## src/rtl/cr_pkt_queue_enq.sv

```systemverilog
// Write side of the per-flow retransmit packet queue: enqueues (seq, tx_id) entries with
// duplicate-seq filtering, applies the transmit processor's pops, and exports the packed context.
module cr_pkt_queue_enq #(
  parameter int unsigned IND_W  = 3,
  parameter int unsigned SEQ_W  = 16,
  parameter int unsigned TXID_W = 4,
  parameter int unsigned CNT_W  = 16,
  localparam int unsigned DEPTH = 2 ** IND_W
) (
  input  logic                    clk,
  input  logic                    rst_n,
  input  logic                    enq_valid,
  output logic                    enq_ready,
  input  logic [SEQ_W-1:0]        enq_seq,
  input  logic [TXID_W-1:0]       enq_tx_id,
  input  logic                    deq,
  input  logic                    flush,
  output logic [DEPTH*SEQ_W-1:0]  pkt_queue,
  output logic [DEPTH*TXID_W-1:0] tx_id_queue,
  output logic [IND_W-1:0]        head,
  output logic [IND_W-1:0]        size,
  output logic                    enq_done,
  output logic                    enq_dup,
  output logic [CNT_W-1:0]        dup_cnt,
  output logic [CNT_W-1:0]        drop_cnt
);

  localparam logic [IND_W-1:0] IndOne  = IND_W'(1);
  localparam logic [IND_W-1:0] SizeMax = '1;

  logic [SEQ_W-1:0]  seq_mem_q [DEPTH];
  logic [TXID_W-1:0] txid_mem_q [DEPTH];
  logic [IND_W-1:0]  head_q, size_q;
  logic              done_q, dup_q;
  logic [CNT_W-1:0]  dup_cnt_q, drop_cnt_q;

  logic              accept;
  logic              is_dup;
  logic              do_write;
  logic              do_deq;
  logic              drop;
  logic [IND_W-1:0]  tail;

  assign enq_ready = rst_n && !flush && (size_q != SizeMax);
  assign accept    = enq_valid && enq_ready;
  assign drop      = enq_valid && !enq_ready && !flush;
  assign tail      = head_q + size_q;
  assign do_write  = accept && !is_dup;
  assign do_deq    = deq && (size_q != '0);

  // Compare against every occupied slot, oldest first, using state before this cycle's pop.
  always_comb begin
    is_dup = 1'b0;
    for (int k = 0; k < DEPTH; k++) begin
      if (k < int'(size_q) && seq_mem_q[head_q + IND_W'(k)] == enq_seq) begin
        is_dup = 1'b1;
      end
    end
    if (!accept) begin
      is_dup = 1'b0;
    end
  end

  always_ff @(posedge clk) begin
    if (!rst_n) begin
      head_q     <= '0;
      size_q     <= '0;
      done_q     <= 1'b0;
      dup_q      <= 1'b0;
      dup_cnt_q  <= '0;
      drop_cnt_q <= '0;
      for (int i = 0; i < DEPTH; i++) begin
        seq_mem_q[i]  <= '0;
        txid_mem_q[i] <= '0;
      end
    end else begin
      done_q <= accept;
      dup_q  <= is_dup;

      if (flush) begin
        head_q <= '0;
        size_q <= '0;
      end else begin
        if (do_write) begin
          seq_mem_q[tail]  <= enq_seq;
          txid_mem_q[tail] <= enq_tx_id;
        end
        if (do_deq) begin
          head_q <= head_q + IndOne;
        end
        unique case ({do_write, do_deq})
          2'b10:   size_q <= size_q + IndOne;
          2'b01:   size_q <= size_q - IndOne;
          default: size_q <= size_q;
        endcase
      end

      if (is_dup && dup_cnt_q != '1) begin
        dup_cnt_q <= dup_cnt_q + CNT_W'(1);
      end
      if (drop && drop_cnt_q != '1) begin
        drop_cnt_q <= drop_cnt_q + CNT_W'(1);
      end
    end
  end

  for (genvar g = 0; g < DEPTH; g++) begin : g_pack
    assign pkt_queue[g*SEQ_W +: SEQ_W]     = seq_mem_q[g];
    assign tx_id_queue[g*TXID_W +: TXID_W] = txid_mem_q[g];
  end

  assign head     = head_q;
  assign size     = size_q;
  assign enq_done = done_q;
  assign enq_dup  = dup_q;
  assign dup_cnt  = dup_cnt_q;
  assign drop_cnt = drop_cnt_q;

endmodule

```

## config.mk

```make
export PLATFORM = asap7
export DESIGN_NAME = cr_pkt_queue_enq
export DESIGN_NICKNAME = d
export VERILOG_FILES = /design/src/rtl/cr_pkt_queue_enq.sv
export SDC_FILE = /design/constraint.sdc
export NUM_CORES = 1
export LEC_CHECK = 0
export ABC_AREA = 1
export BUFFER_PORTS_ARGS = -buffer_cell BUFx2_ASAP7_75t_R
export CAP_MARGIN = 25
export CORE_MARGIN = 1
export CORE_UTILIZATION = 35
export CORNER = BC
export DETAILED_ROUTE_END_ITERATION = 16
export PLACE_DENSITY = 0.63
export REMOVE_ABC_BUFFERS = 1
export SLEW_MARGIN = 20
export SYNTH_ARGS = -nofsm -noshare
export SYNTH_HDL_FRONTEND = slang
export SYNTH_SLANG_ARGS = --single-unit
```

## constraint.sdc

```tcl
# times in ps, capacitances in fF
create_clock -name clk -period 320 [get_ports clk]
set_input_delay 64 -clock clk [delete_from_list [all_inputs] [get_ports clk]]
set_output_delay 64 -clock clk [all_outputs]
set_load 1 [all_outputs]
```

-- After elaboration in Yosys (flattened, before gate mapping)
Memories as Yosys holds them, arrays and structs flattened. A register that Yosys moved wholly into a read port is not among the register bits.
Index checks and enable logic that the tools add are counted.
- bits in registers: 40
- RAM bits: 160
- input bits: 25
- output and inout bits: 201
- word-level logic and storage cells: 85
- memories: 2
- memory list (name ; words ; width ; read ports ; clocked after Yosys merged registers in ; write ports ; line ; RTL):
    seq_mem_q ; 8 ; 16 ; 15 ; 1 ; 8 ; 31 ; logic [SEQ_W-1:0] seq_mem_q [DEPTH];
    txid_mem_q ; 8 ; 4 ; 8 ; 0 ; 8 ; 32 ; logic [TXID_W-1:0] txid_mem_q [DEPTH];
- add/sub/neg operators: 11
- $lt $le $gt $ge: 7
- equal/unequal tests: 12
- multiplexer cells: 22
- bitwise operators: 1
- reductions and logical operators: 24
- operator list (kind ; count):
    $eq A16 B16 Y1 ; 7
    $add A16 B1 Y16 const B ; 2
    $ne A16 B16 Y1 const B ; 2
    $logic_and A1 B1 Y1 ; 16
    $mux W16 ; 1
    $reduce_or A16 Y1 ; 1
    $mux W1 ; 15
    $mux W3 ; 4
    $add A3 B3 Y3 const B ; 3
    $lt A3 B3 Y1 const A ; 3
    $add A3 B1 Y3 const B ; 2
    $add A3 B2 Y3 const B ; 2
    $lt A1 B3 Y1 const A ; 2
    $lt A2 B3 Y1 const A ; 2
    $pmux W3 S2 ; 1
    $mux W4 ; 1
    $reduce_or A4 Y1 ; 1
    $add A3 B3 Y3 ; 1
    $logic_not A1 Y1 ; 3
    $ne A3 B3 Y1 const B ; 1
    $reduce_bool A3 Y1 ; 1
    $sub A3 B1 Y3 const B ; 1
    $eq A2 B1 Y1 const B ; 1
    $eq A2 B2 Y1 const B ; 1
    other kinds (3) ; 3

-- Depth between registers and ports, before layout
Gate-level depths: netlist of run 1.
An unclocked memory read counts as a cell.
- word-level depth: 19
- gate-level depth with buffers: 24
- gate-level depth less buffers: 19

-- Worst setup path before layout of run 1
No wires, ideal clock.
- path type: register -> register
- start: reg head_q[1], in the netlist head[1]
- end: mem seq_mem_q[6][4]
- data arrival time: 350.3 ps
- required time: 305.2 ps
- slack: -45.1 ps
- cell stages (with the launch flop): 23
- buffers on the path: 7
- cells stage by stage: DFFHQNx1 BUFx6f BUFx12f XNOR2x1 BUFx6f BUFx12f BUFx4f OAI21x1 AOI21x1 OAI21x1 NAND2x1 NAND2x1 NOR2x1 NAND2x1 NOR3x1 NOR3x1 NAND3x2 NOR2x1 BUFx3 INVx3 OAI21x1 BUFx4f OAI21x1
- RTL lines (item ; line ; RTL):
    from (decl) ; 33 ; logic [IND_W-1:0] head_q, size_q;
    from (signal assigned) ; 89 ; head_q <= head_q + IndOne;
    to (decl) ; 31 ;

==> results of run 1 <==
-- cells in the mapped netlist --
cell type | instances | share of area [%]
AND2x2 | 46 | 1.1
AND3x1 | 41 | 0.97
AND4x1 | 8 | 0.22
AND5x1 | 1 | 0.032
AO21x1 | 50 | 1.2
AOI211x1 | 10 | 0.48
AOI21x1 | 342 | 11
AOI221x1 | 2 | 0.11
AOI22x1 | 2 | 0.079
BUFx12f | 6 | 0.43
BUFx2 | 140 | 2.8
BUFx3 | 57 | 1.4
BUFx4 | 3 | 0.083
BUFx4f | 31 | 0.98
BUFx5 | 2 | 0.063
BUFx6f | 34 | 1.3
DFFHQNx1 | 203 | 16
FAx1 | 1 | 0.055
INVx1 | 324 | 3.9
INVx2 | 2 | 0.032
INVx3 | 3 | 0.059
INVx4 | 3 | 0.071
NAND2x1 | 504 | 12
NAND2x2 | 3 | 0.12
NAND3x1 | 242 | 11
NAND3x2 | 1 | 0.079
NOR2x1 | 508 | 12
NOR2x2 | 2 | 0.079
NOR3x1 | 27 | 1.2
OA211x2 | 2 | 0.063
OA21x2 | 13 | 0.36
OAI21x1 | 584 | 19
OAI22x1 | 2 | 0.079
OR2x2 | 8 | 0.19
OR3x1 | 8 | 0.19
OR4x1 | 4 | 0.11
XNOR2x1 | 1 | 0.048
XOR2x1 | 2 | 0.095
XOR2x2 | 48 | 2.1
-- state kept, by name, indices dropped and copies added, names as in the netlist, named ones only --
signal,count
drop_cnt,16
head,3
enq_done,1
txid_mem_q,32
seq_mem_q,128
dup_cnt,16
size,3
enq_dup,1
-- final timing paths --
path               startpoint          endpoint  slack (ps)
min reg2reg  txid_mem_q[2][0]  txid_mem_q[2][0]          35
max reg2reg           head[0]   seq_mem_q[5][8]         -93
max                   head[0]   seq_mem_q[5][8]         -93
min              enq_tx_id[3]  txid_mem_q[6][3]          23
-- through the flow --
| step | TNS (ps) | cell area (µm²) | hold WS [ps] | util (%) |
|---|---|---|---|---|
| detailed placement | -11769 | 461.2 | 35.08 | 44.38 |
| floorplan | -399420 | 342.1 | 34.10 | - |
| global placement | -11168 | 461.2 | 34.88 | 44.38 |
| CTS | -10855 | 469.8 | 20.69 | 45.20 |
| global route | -15288 | 472.0 | 18.58 | 45.42 |
| finish | -13892 | 472.0 | 23.24 | 45.42 |
-- power by group --
| group | switching, W | total [W] | internal [W] |
|---|---|---|---|
| clock network | 0.000441 | 0.000910 | 0.000469 |
| registers | 0.00000909 | 0.000978 | 0.000969 |
| logic | 0.000421 | 0.000711 | 0.000290 |
| total | 0.000871 | 0.00260 | 0.00173 |
-- worst min-delay path, cell delays in order --
cell and delay, ps:
BUFx2 22, NAND3x1 17, OAI21x1 6
-- area by class of cell --
cell class	instances	area share, %
multi-input combinational	2462	57.12
timing repair buffer	1171	23.99
sequential	203	12.56
inverter	332	3.138
tap	298	1.841
clock buffer	18	1.069
clock inverter	7	0.2842
-- cells by family (layout without fill, tap and decap cells) --
logic type,Yosys count,after routing,share of synthesized area (%)
AOI/OAI and AO/OA,1007,1007,31.71
xor gates and xnor gates,51,51,2.235
adders and majority gates,1,1,0.05547
buffers and inverters,605,1528,11.05
DFF,203,203,16.09
and+or+nand+nor,1403,1403,38.87
-- timing repair --
action | 4_1_cts | 5_1_grt
pin swaps | 1 | 10
endpoints found under the setup margin | 180 | 180
setup buffers | 2 | 2
resized for setup | 37 | 35
gates cloned | 0 | 2
-- layer usage --
metal  vias to the layer above  part of all wire [%]
M7                           -                     0
M6                           0                  0.19
M5                          14                   3.0
M4                         277                    11
M3                        2029                    49
M2                       18129                    36
M1                       12410                     -
==> metrics.txt, run 1 <==
hpwl dp=10300 µm; CTS Buffer Depth=3; nets@finish=4211; clk sinks=203; leakage power=379.7 nW; Initial Utilization=35.41%; Ant. Diodes=0; WL M3=6142 µm; critical path arrival=467 ps; Worst Path Buf+Inv=6; crit path cell chain=BUFx6f > XNOR2x2 > BUFx6f > OAI21x1 > AOI21x1 > NOR3x1 > INVx1 > NAND2x1 > NOR2x1 > INVx1 > NOR2x1 > NAND2x1 > OAI21x1 > NOR2x1 > NAND3x2 > NOR2x2 > INVx3 > OAI21x1 > BUFx6f > OAI21x1; most used cell, CP=OAI21x1; worst setup margin=-92.73 ps; area of the mapped netlist=368.0 µm²; Worst-path clk slew=19 ps; CTS tree=built; M4 global-route usage=3.099%; top-level port count=226; CORE AREA=1039 µm²; max-cap violation count=0; Final Hold Fails=0; minimum clock period=412.7 ps; post-route clock period utilization=129.0%; largest net degree at the start of global routing=41; Finished Layout Cells=4491; cell family with most CP delay=simple AND/OR/NAND/NOR gates; syn avg cell area=0.1125 µm²; M2 usage=28.11%; status=finished with violations; first-pass GRT wire length=17730 µm; vias post-DR=32859; Worst path slowest cell=DFFHQNx3; crit-path max cell delay=53 ps; RSZ-0062 raised after global routing=true; DRT Pass-1 Iters=5; Avg WL per Cell=2.765 µm; multi-input logic area=269.6 µm²; routing usage on M3=25.81%; Max-slew headroom=69.51%; CP required=375 ps; Via density=7.317; CP endpoint kind=flop; H-tree depth=1; most frequent cells in the layout=733 x BUFx3, 584 x OAI21x1, 498 x NAND2x1, 489 x NOR2x1, 342 x AOI21x1; # setup viols final=180; DRT M2 WL=4479 µm; Post-Place Setup Slack=-74.96 ps; CP startpoint kind=flop; flops & latches, synth=203; P per Cell Area=5506 nW/µm²; Clock Latency Late Sink=73 ps; violated checks=setup timing; fmax=2423 MHz; Post-Synthesis Cells=3270; commonest non-fill, non-tap cell in the layout=BUFx3; R2R cell count=20; DIE WIDTH=34.43 µm; hold buffer count at CTS=0; number of global-route vias before repair=29230; die area=1185 µm²; drt drc=0; maximum fanout along the worst path=16; Clk Tree Root Cell=BUFx8; Ys Warns=1; instance count on the critical path=20; Die Ht=34.43 µm; grt ovf=0; share of cells above drive strength 1=32.44%; routed length on M4=1394 µm; Seq/Total Area, Yosys=16.09%; final RePlAce weighted congestion=0.6655; crit path kind=reg2reg; 1st-iter DRT viols=351; Filler Cell Count=5499; GRT busiest layer=M2; PnR Total Power=0.002599 W; Slew @ Worst Pin=97.58 ps; Placed Cells incl. Taps=4460; Synth cell types=39; clock skew=10.34 ps; FP Rows=119; total length of routed wires=12420 µm; GRT Total Usage=12.26%; Worst IR Drop VDD=5.454 mV; Hold Crit Class=in2reg; Slew Limit Fails=0; area grow syn2layout=28.26%; Hold Path Stages=3; antenna-violating nets left=0; cts bufs inserted=15; register area=59.27 µm²; IO Port Bufs=225
No activity file was read; power rests on OpenSTA's default activity.
==> run 2, diff against run 1 <==
--- a/config.mk
+++ b/config.mk
@@ -13,7 +13,6 @@
 export CORNER = BC
 export DETAILED_ROUTE_END_ITERATION = 16
 export PLACE_DENSITY = 0.63
-export REMOVE_ABC_BUFFERS = 1
 export SLEW_MARGIN = 20
 export SYNTH_ARGS = -nofsm -noshare
 export SYNTH_HDL_FRONTEND = slang
==> run 2 against run 1 <==
Effect of this change:
- the flow still finishes with violations (setup timing)
- register-to-register slack got worse by 6 ps
- flip-flop and latch count stayed put
- sequential share of layout area shrank 0.41 points
- setup slack got worse by 5.6 ps
- power shrank 0.32%
- global-route usage rose by 1.4 points
- clock-buffer cell count fell by 1
- final cell count grew 3.1%
- via count is 5.9% higher
- maximum frequency down 1.3%
==> metrics.txt, run 2 (synthesis results as in run 1) <==
P per Cell Area=5308 nW/µm² (-3.6%); Reg power frac=37.8% (+0.2 points); grt ovf=0 (unchanged); number of global-route vias before repair=29485 (+0.87%); most used cell, CP=NAND2x1; top-level port count=226 (unchanged); area grow syn2layout=32.62%; Worst IR Drop VDD=4.550 mV (-17%); post-route clock period utilization=130.7% (+1.8 points); Psw=0.0008729 W (+0.18%); H-tree depth=1 (unchanged); post-layout util=46.96% (+1.5 points); drt drc=0 (unchanged); switching share of total power=33.70% (+0.17 points); CORE AREA=1039 µm² (unchanged); minimum clock period=418.4 ps (+5.623 ps); Top reg by flops=seq_mem_q; hpwl dp=11670 µm (+13%); CP required=375 ps (about the same); nets@finish=4348 (+3.3%); Initial Utilization=35.41% (unchanged); die area=1185 µm² (unchanged); Worst-path clk slew=20 ps (about the same); max reg flops=128 (unchanged); maximum fanout along the worst path=22 (+6); final RePlAce weighted congestion=0.6715 (+0.90%); CP endpoint kind=flop; Slew @ Worst Pin=98.55 ps (+0.9738 ps); violated checks=setup timing; Hold Crit Class=in2reg; clock share of power=33.1% (-1.9 points); hold buffer count at CTS=0 (unchanged); max-cap violation count=0 (unchanged); Final Hold Fails=0 (unchanged); Comb pwr share=29.1% (+1.7 points); internal power=0.001717 W (-0.57%); leakage power=400.0 nW (+5.3%); critical path arrival=474 ps (+6 ps); Ant. Diodes=0 (unchanged); Die Ht=34.43 µm (unchanged); CTS Buffer Depth=3 (unchanged); placed instance area=466.1 µm² (+1.1%); DRT Pass-1 Iters=6 (+1); Worst Path Buf+Inv=5 (-1); Post-Syn Nets=3296; vias post-DR=34810 (+5.9%); clock skew=9.204 ps (-1.135 ps); first-pass GRT wire length=19320 µm (+9.0%); share of cells above drive strength 1=34.90% (+2.5 points); crit-path max cell delay=55 ps (+2 ps); worst setup margin=-98.35 ps (-5.623 ps); antenna-violating nets left=0 (unchanged); CTS tree=built; Slew Limit Fails=0 (unchanged); crit path cell chain=BUFx6f > XNOR2x2 > BUFx6f > NAND2x1 > AOI21x1 > OAI21x1 > NAND2x1 > NAND2x1 > INVx1 > NAND2x1 > NOR2x1 > NAND2x1 > OAI21x1 > NOR2x1 > NAND3x2 > NOR2x2 > BUFx6f > BUFx12f > NAND3x1 > OAI21x1; total length of routed wires=14140 µm (+14%); # setup viols final=180 (unchanged); Max-slew headroom=69.20% (-0.30 points); commonest non-fill, non-tap cell in the layout=BUFx3; 1st-iter DRT viols=428 (+22%); GRT Total Usage=13.69% (+1.4 points); CP startpoint kind=flop; largest net degree at the start of global routing=26 (-37%); Final Instance Area=488.1 µm² (+3.4%); Avg WL per Cell=3.054 µm (+10%); Filler Cell Count=5398 (-1.8%); most frequent cells in the layout=859 x BUFx3, 584 x OAI21x1, 498 x NOR2x1, 496 x NAND2x1, 342 x AOI21x1; RSZ-0062 raised after global routing=true; clk sinks=203 (unchanged); FP Rows=119 (unchanged); Clk Tree Root Cell=BUFx8; fmax=2390 MHz (-1.3%); Worst path slowest cell=DFFHQNx3; status=finished with violations; DIE WIDTH=34.43 µm (unchanged); top flop regs=seq_mem_q: 128 flops, txid_mem_q: 32 flops; crit path kind=reg2reg; Clock Latency Late Sink=70 ps (-3 ps); cell family with most CP delay=simple AND/OR/NAND/NOR gates; cts bufs inserted=14 (-1); Via density=7.522 (+2.8%); IO Port Bufs=225 (unchanged)
-- run 2: power groups by stage --
stage          clock network [W]  logic [W]  registers (W)
6_report                0.000857   0.000755       0.000978
5_1_grt                 0.000889   0.000771       0.000977
4_1_cts                 0.000858   0.000711       0.000980
3_5_place_dp                   0   0.000697        0.00101
3_3_place_gp                   0   0.000694        0.00101
2_1_floorplan                  0   0.000466        0.00101
-- run 2: layer usage --
layer  wire length (µm)  track usage, %
M4                 2063           4.479
M7                    0               0
M6                    3               0
M5                  474           2.693
M3                 6852           28.26
M2                 4742           30.98
-- run 2: cell type report --
| cell class | count | area, µm² | share of cell area, % |
|---|---|---|---|
| Clock inverter | 7 | 1.400 | 0.2868 |
| Multi-Input combinational cell | 2462 | 271.5 | 55.64 |
| Sequential cell | 203 | 59.27 | 12.14 |
| Timing Repair Buffer | 1309 | 127.5 | 26.12 |
| Inverter | 332 | 14.93 | 3.059 |
| Clock buffer | 17 | 4.724 | 0.9679 |
| Tap cell | 298 | 8.690 | 1.780 |
-- run 2: timing repair --
| item | CTS | global route |
|---|---|---|
| setup buffers | 17 | 45 |
| cloned | 5 | 10 |
| gates resized for setup | 61 | 98 |
| setup endpoints to repair | 180 | 180 |
| pin swaps | 8 | 26 |
-- run 2: worst reg2reg max path, stage by stage, from the launching register on --
cell and delay [ps]:
DFFHQNx3 55, BUFx6f 18, XNOR2x2 34, BUFx6f 20
NAND2x1 56, AOI21x1 14, OAI21x1 14, NAND2x1 12
NAND2x1 14, INVx1 9, NAND2x1 9, NOR2x1 10
NAND2x1 11, OAI21x1 10, NOR2x1 16, NAND3x2 14
NOR2x2 17, BUFx6f 24, BUFx12f 23, NAND3x1 19
OAI21x1 8
-- run 2: path summary, 6_finish.rpt --
kind | from | slack, ps | cells past startpoint | endpoint
worst max-delay path | head[0] | -98 | 20 | seq_mem_q[5][11]
worst min-delay path | flush | 25 | 4 | size[0]
worst max register to register | head[0] | -98 | 20 | seq_mem_q[5][11]
worst min register to register | txid_mem_q[6][2] | 35 | 1 | txid_mem_q[6][2]
-- run 2: stage by stage --
stage                     total power (W)  instances  worst slack [ps]  hold slack (ps)  TNS, ps
final                            0.002590       4628            -98.35            24.57   -16308
after global placement           0.001706       4530            -85.74            34.86   -14126
after detailed placement         0.001708       4530            -82.95            35.03   -13658
after global routing             0.002638       4628            -108.3            24.09   -17763
after CTS                        0.002549       4576            -80.19            19.84   -13249
after floorplan                  0.001476       3270            -39.41            34.08    -6316
==> run 3, diff against run 2 <==
--- a/config.mk
+++ b/config.mk
@@ -12,7 +12,7 @@
 export CORE_UTILIZATION = 35
 export CORNER = BC
 export DETAILED_ROUTE_END_ITERATION = 16
-export PLACE_DENSITY = 0.63
+export PLACE_DENSITY_LB_ADDON = 0.1
 export SLEW_MARGIN = 20
 export SYNTH_ARGS = -nofsm -noshare
 export SYNTH_HDL_FRONTEND = slang
==> run 3 against run 2 <==
Effect of this change:
- the flow still finishes with violations (setup timing)
- final cell count shrank 0.56%
- critical endpoint is now seq_mem_q[1][10]
- largest cell class unchanged
- critical path type unchanged
- largest power group unchanged
- utilization shrank 0.43 points
- sequential share of layout area grew 0.11 points
- die area is the same
- routed wire length grew 9.8%
- clock-buffer cell count grew 7
- global-route usage grew 1.3 points
==> metrics.txt, run 3 (synthesis results as in run 1) <==
violated checks=setup timing; CTS Buffer Depth=3 (unchanged); Top reg by flops=seq_mem_q; max reg flops=128 (unchanged); Worst path slowest cell=DFFHQNx2; number of global-route vias before repair=30410 (+3.1%); Post-Place Setup Slack=-95.89 ps (-12.94 ps); minimum clock period=423.1 ps (+4.780 ps); crit-path max cell delay=47 ps (-8 ps); crit path cell chain=BUFx6f > INVx3 > NAND2x2 > NAND2x2 > INVx4 > BUFx6f > NAND3x1 > AOI21x1 > NOR2x1 > NAND2x1 > NOR2x1 > NAND2x1 > NOR3x1 > NOR3x1 > NAND3x2 > NOR2x2 > BUFx12f > BUFx12f > BUFx12f > NAND3x2 > OAI21x1; Ant. Diodes=0 (unchanged); grt ovf=0 (unchanged); post-layout util=46.53% (-0.43 points); top flop regs=seq_mem_q: 128 flops, txid_mem_q: 32 flops; Post-Syn Nets=3296 (unchanged); Avg WL per Cell=3.373 µm (+10%); share of cells above drive strength 1=34.20% (-0.70 points); Worst Path Buf+Inv=7 (+2); 1st-iter DRT viols=372 (-13%); drt drc=0 (unchanged); CORE AREA=1039 µm² (unchanged); Via density=7.606 (+1.1%); FP Rows=119 (unchanged); routed length on M4=1693 µm (-18%); largest net degree at the start of global routing=26 (unchanged); max-cap violation count=0 (unchanged); most frequent cells in the layout=837 x BUFx3, 584 x OAI21x1, 499 x NOR2x1, 494 x NAND2x1, 342 x AOI21x1; RSZ-0062 raised after global routing=true; CP required=381 ps (+6 ps); R2R Setup Slk=-103 ps (-5 ps); GRT Total Usage=15.03% (+1.3 points); Clk Tree Root Cell=BUFx8; Placed Cells incl. Taps=4520 (-0.22%); fmax=2363 MHz (-1.1%); crit path kind=reg2reg; Finished Layout Cells=4602 (-0.56%); leakage power=396.0 nW (-0.99%); instance count on the critical path=21 (+5.0%); reg2reg start=head[1]; Worst IR Drop VDD=3.772 mV (-17%); worst setup margin=-103.1 ps (-4.780 ps); final RePlAce weighted congestion=0.6836 (+1.8%); H-tree depth=1 (unchanged); DRT Pass-1 Iters=4 (-2); Slew Limit Fails=0 (unchanged); Clock Latency Late Sink=70 ps (about the same); CTS tree=built; CP endpoint kind=flop; Initial Utilization=35.41% (unchanged); Die Ht=34.43 µm (unchanged); Worst-path clk slew=22 ps (+2 ps); post-route clock period utilization=132.2% (+1.5 points); Slew @ Worst Pin=111.8 ps (+13.29 ps); hold buffer count at CTS=0 (unchanged); area grow syn2layout=31.40%; P per Cell Area=5521 nW/µm² (+4.0%); Max-slew headroom=65.05% (-4.2 points); # setup viols final=182 (+1.1%); total length of routed wires=15520 µm (+9.8%); maximum fanout along the worst path=12 (-45%); Hold Path Stages=2 (-2); cts bufs inserted=15 (+1); clock skew=8.740 ps (-0.4642 ps); most used cell, CP=BUFx12f; cell family with most CP delay=simple AND/OR/NAND/NOR gates; WL M3=7516 µm (+9.7%); first-pass GRT wire length=21010 µm (+8.7%); status=finished with violations; critical path arrival=484 ps (+11 ps); clk sinks=203 (unchanged); vias post-DR=35001 (+0.55%); reg-to-reg endpoint=seq_mem_q[1][10]; Final Hold Fails=0 (unchanged); die area=1185 µm² (unchanged); antenna-violating nets left=0 (unchanged); PnR Total Power=0.002670 W (+3.1%); R2R cell count=21 (+5.0%); top-level port count=226 (unchanged); DRT M2 WL=5778 µm (+22%); min-delay src=rst_n; IO Port Bufs=225 (unchanged); commonest non-fill, non-tap cell in the layout=BUFx3; hpwl dp=12870 µm (+10%); DIE WIDTH=34.43 µm (unchanged); nets@finish=4322 (-0.60%); Hold Crit Class=in2reg; Hold EP=drop_cnt[10]; CP startpoint kind=flop
## run 3: cell count changes in the layout (fill, tap and decap cells not counted), sizes merged
cell,change
BUF,-20
INV,-4
CKINVDC,-2
## run 3: how the worst max path moves through the flow
stage               startpoint               end  slack, ps
floorplan              head[1]   seq_mem_q[5][4]        -39
global placement       head[0]  seq_mem_q[0][15]        -96
detailed placement     head[0]  txid_mem_q[5][2]        -96
CTS                    head[0]   seq_mem_q[5][9]        -84
global route           head[0]  seq_mem_q[1][10]       -110
finish                 head[1]  seq_mem_q[1][10]       -103
## run 3: cell type report
type,instances,area [µm²]
Fill cell,5582,555.7
Timing Repair Buffer,1282,124.6
Multi-Input combinational cell,2462,269.8
Tap cell,298,8.690
Clock buffer,24,5.963
Clock inverter,1,0.4082
Inverter,332,14.87
Sequential cell,203,59.27
## run 3: stage by stage
step,hold slack [ps],instance area (µm²),TNS (ps)
2_1_floorplan,34.08,369.5,-6316
3_3_place_gp,34.93,465.7,-15645
3_5_place_dp,35.01,465.7,-15320
4_1_cts,13.97,477.3,-13544
5_1_grt,12.19,483.6,-17728
6_report,15.57,483.6,-16395
## run 3: where the power goes
part / switching (W) / leakage [nW] / internal (W) / total (W)
clock network: 0.000418 / 5.98 / 0.000521 / 0.000939
registers: 0.00000896 / 33.7 / 0.000969 / 0.000978
logic: 0.000446 / 356 / 0.000307 / 0.000753
## run 3: repair_timing
action / in CTS / in global routing
pin swaps: 7 / 30
resized for setup: 60 / 37
setup endpoints to repair: 181 / 193
setup buffers: 15 / 35
cloned: 2 / 7
## run 3: layer usage
metal  global-route usage, %  part of all wire [%]  vias up
M7                         0                     0        -
M6                         0                     0        0
M5                     3.214                   3.4        2
M4                     4.623                    11      346
M3                     30.82                    48     2242
M2                     34.31                    37    19783
M1                         -                     -    12628
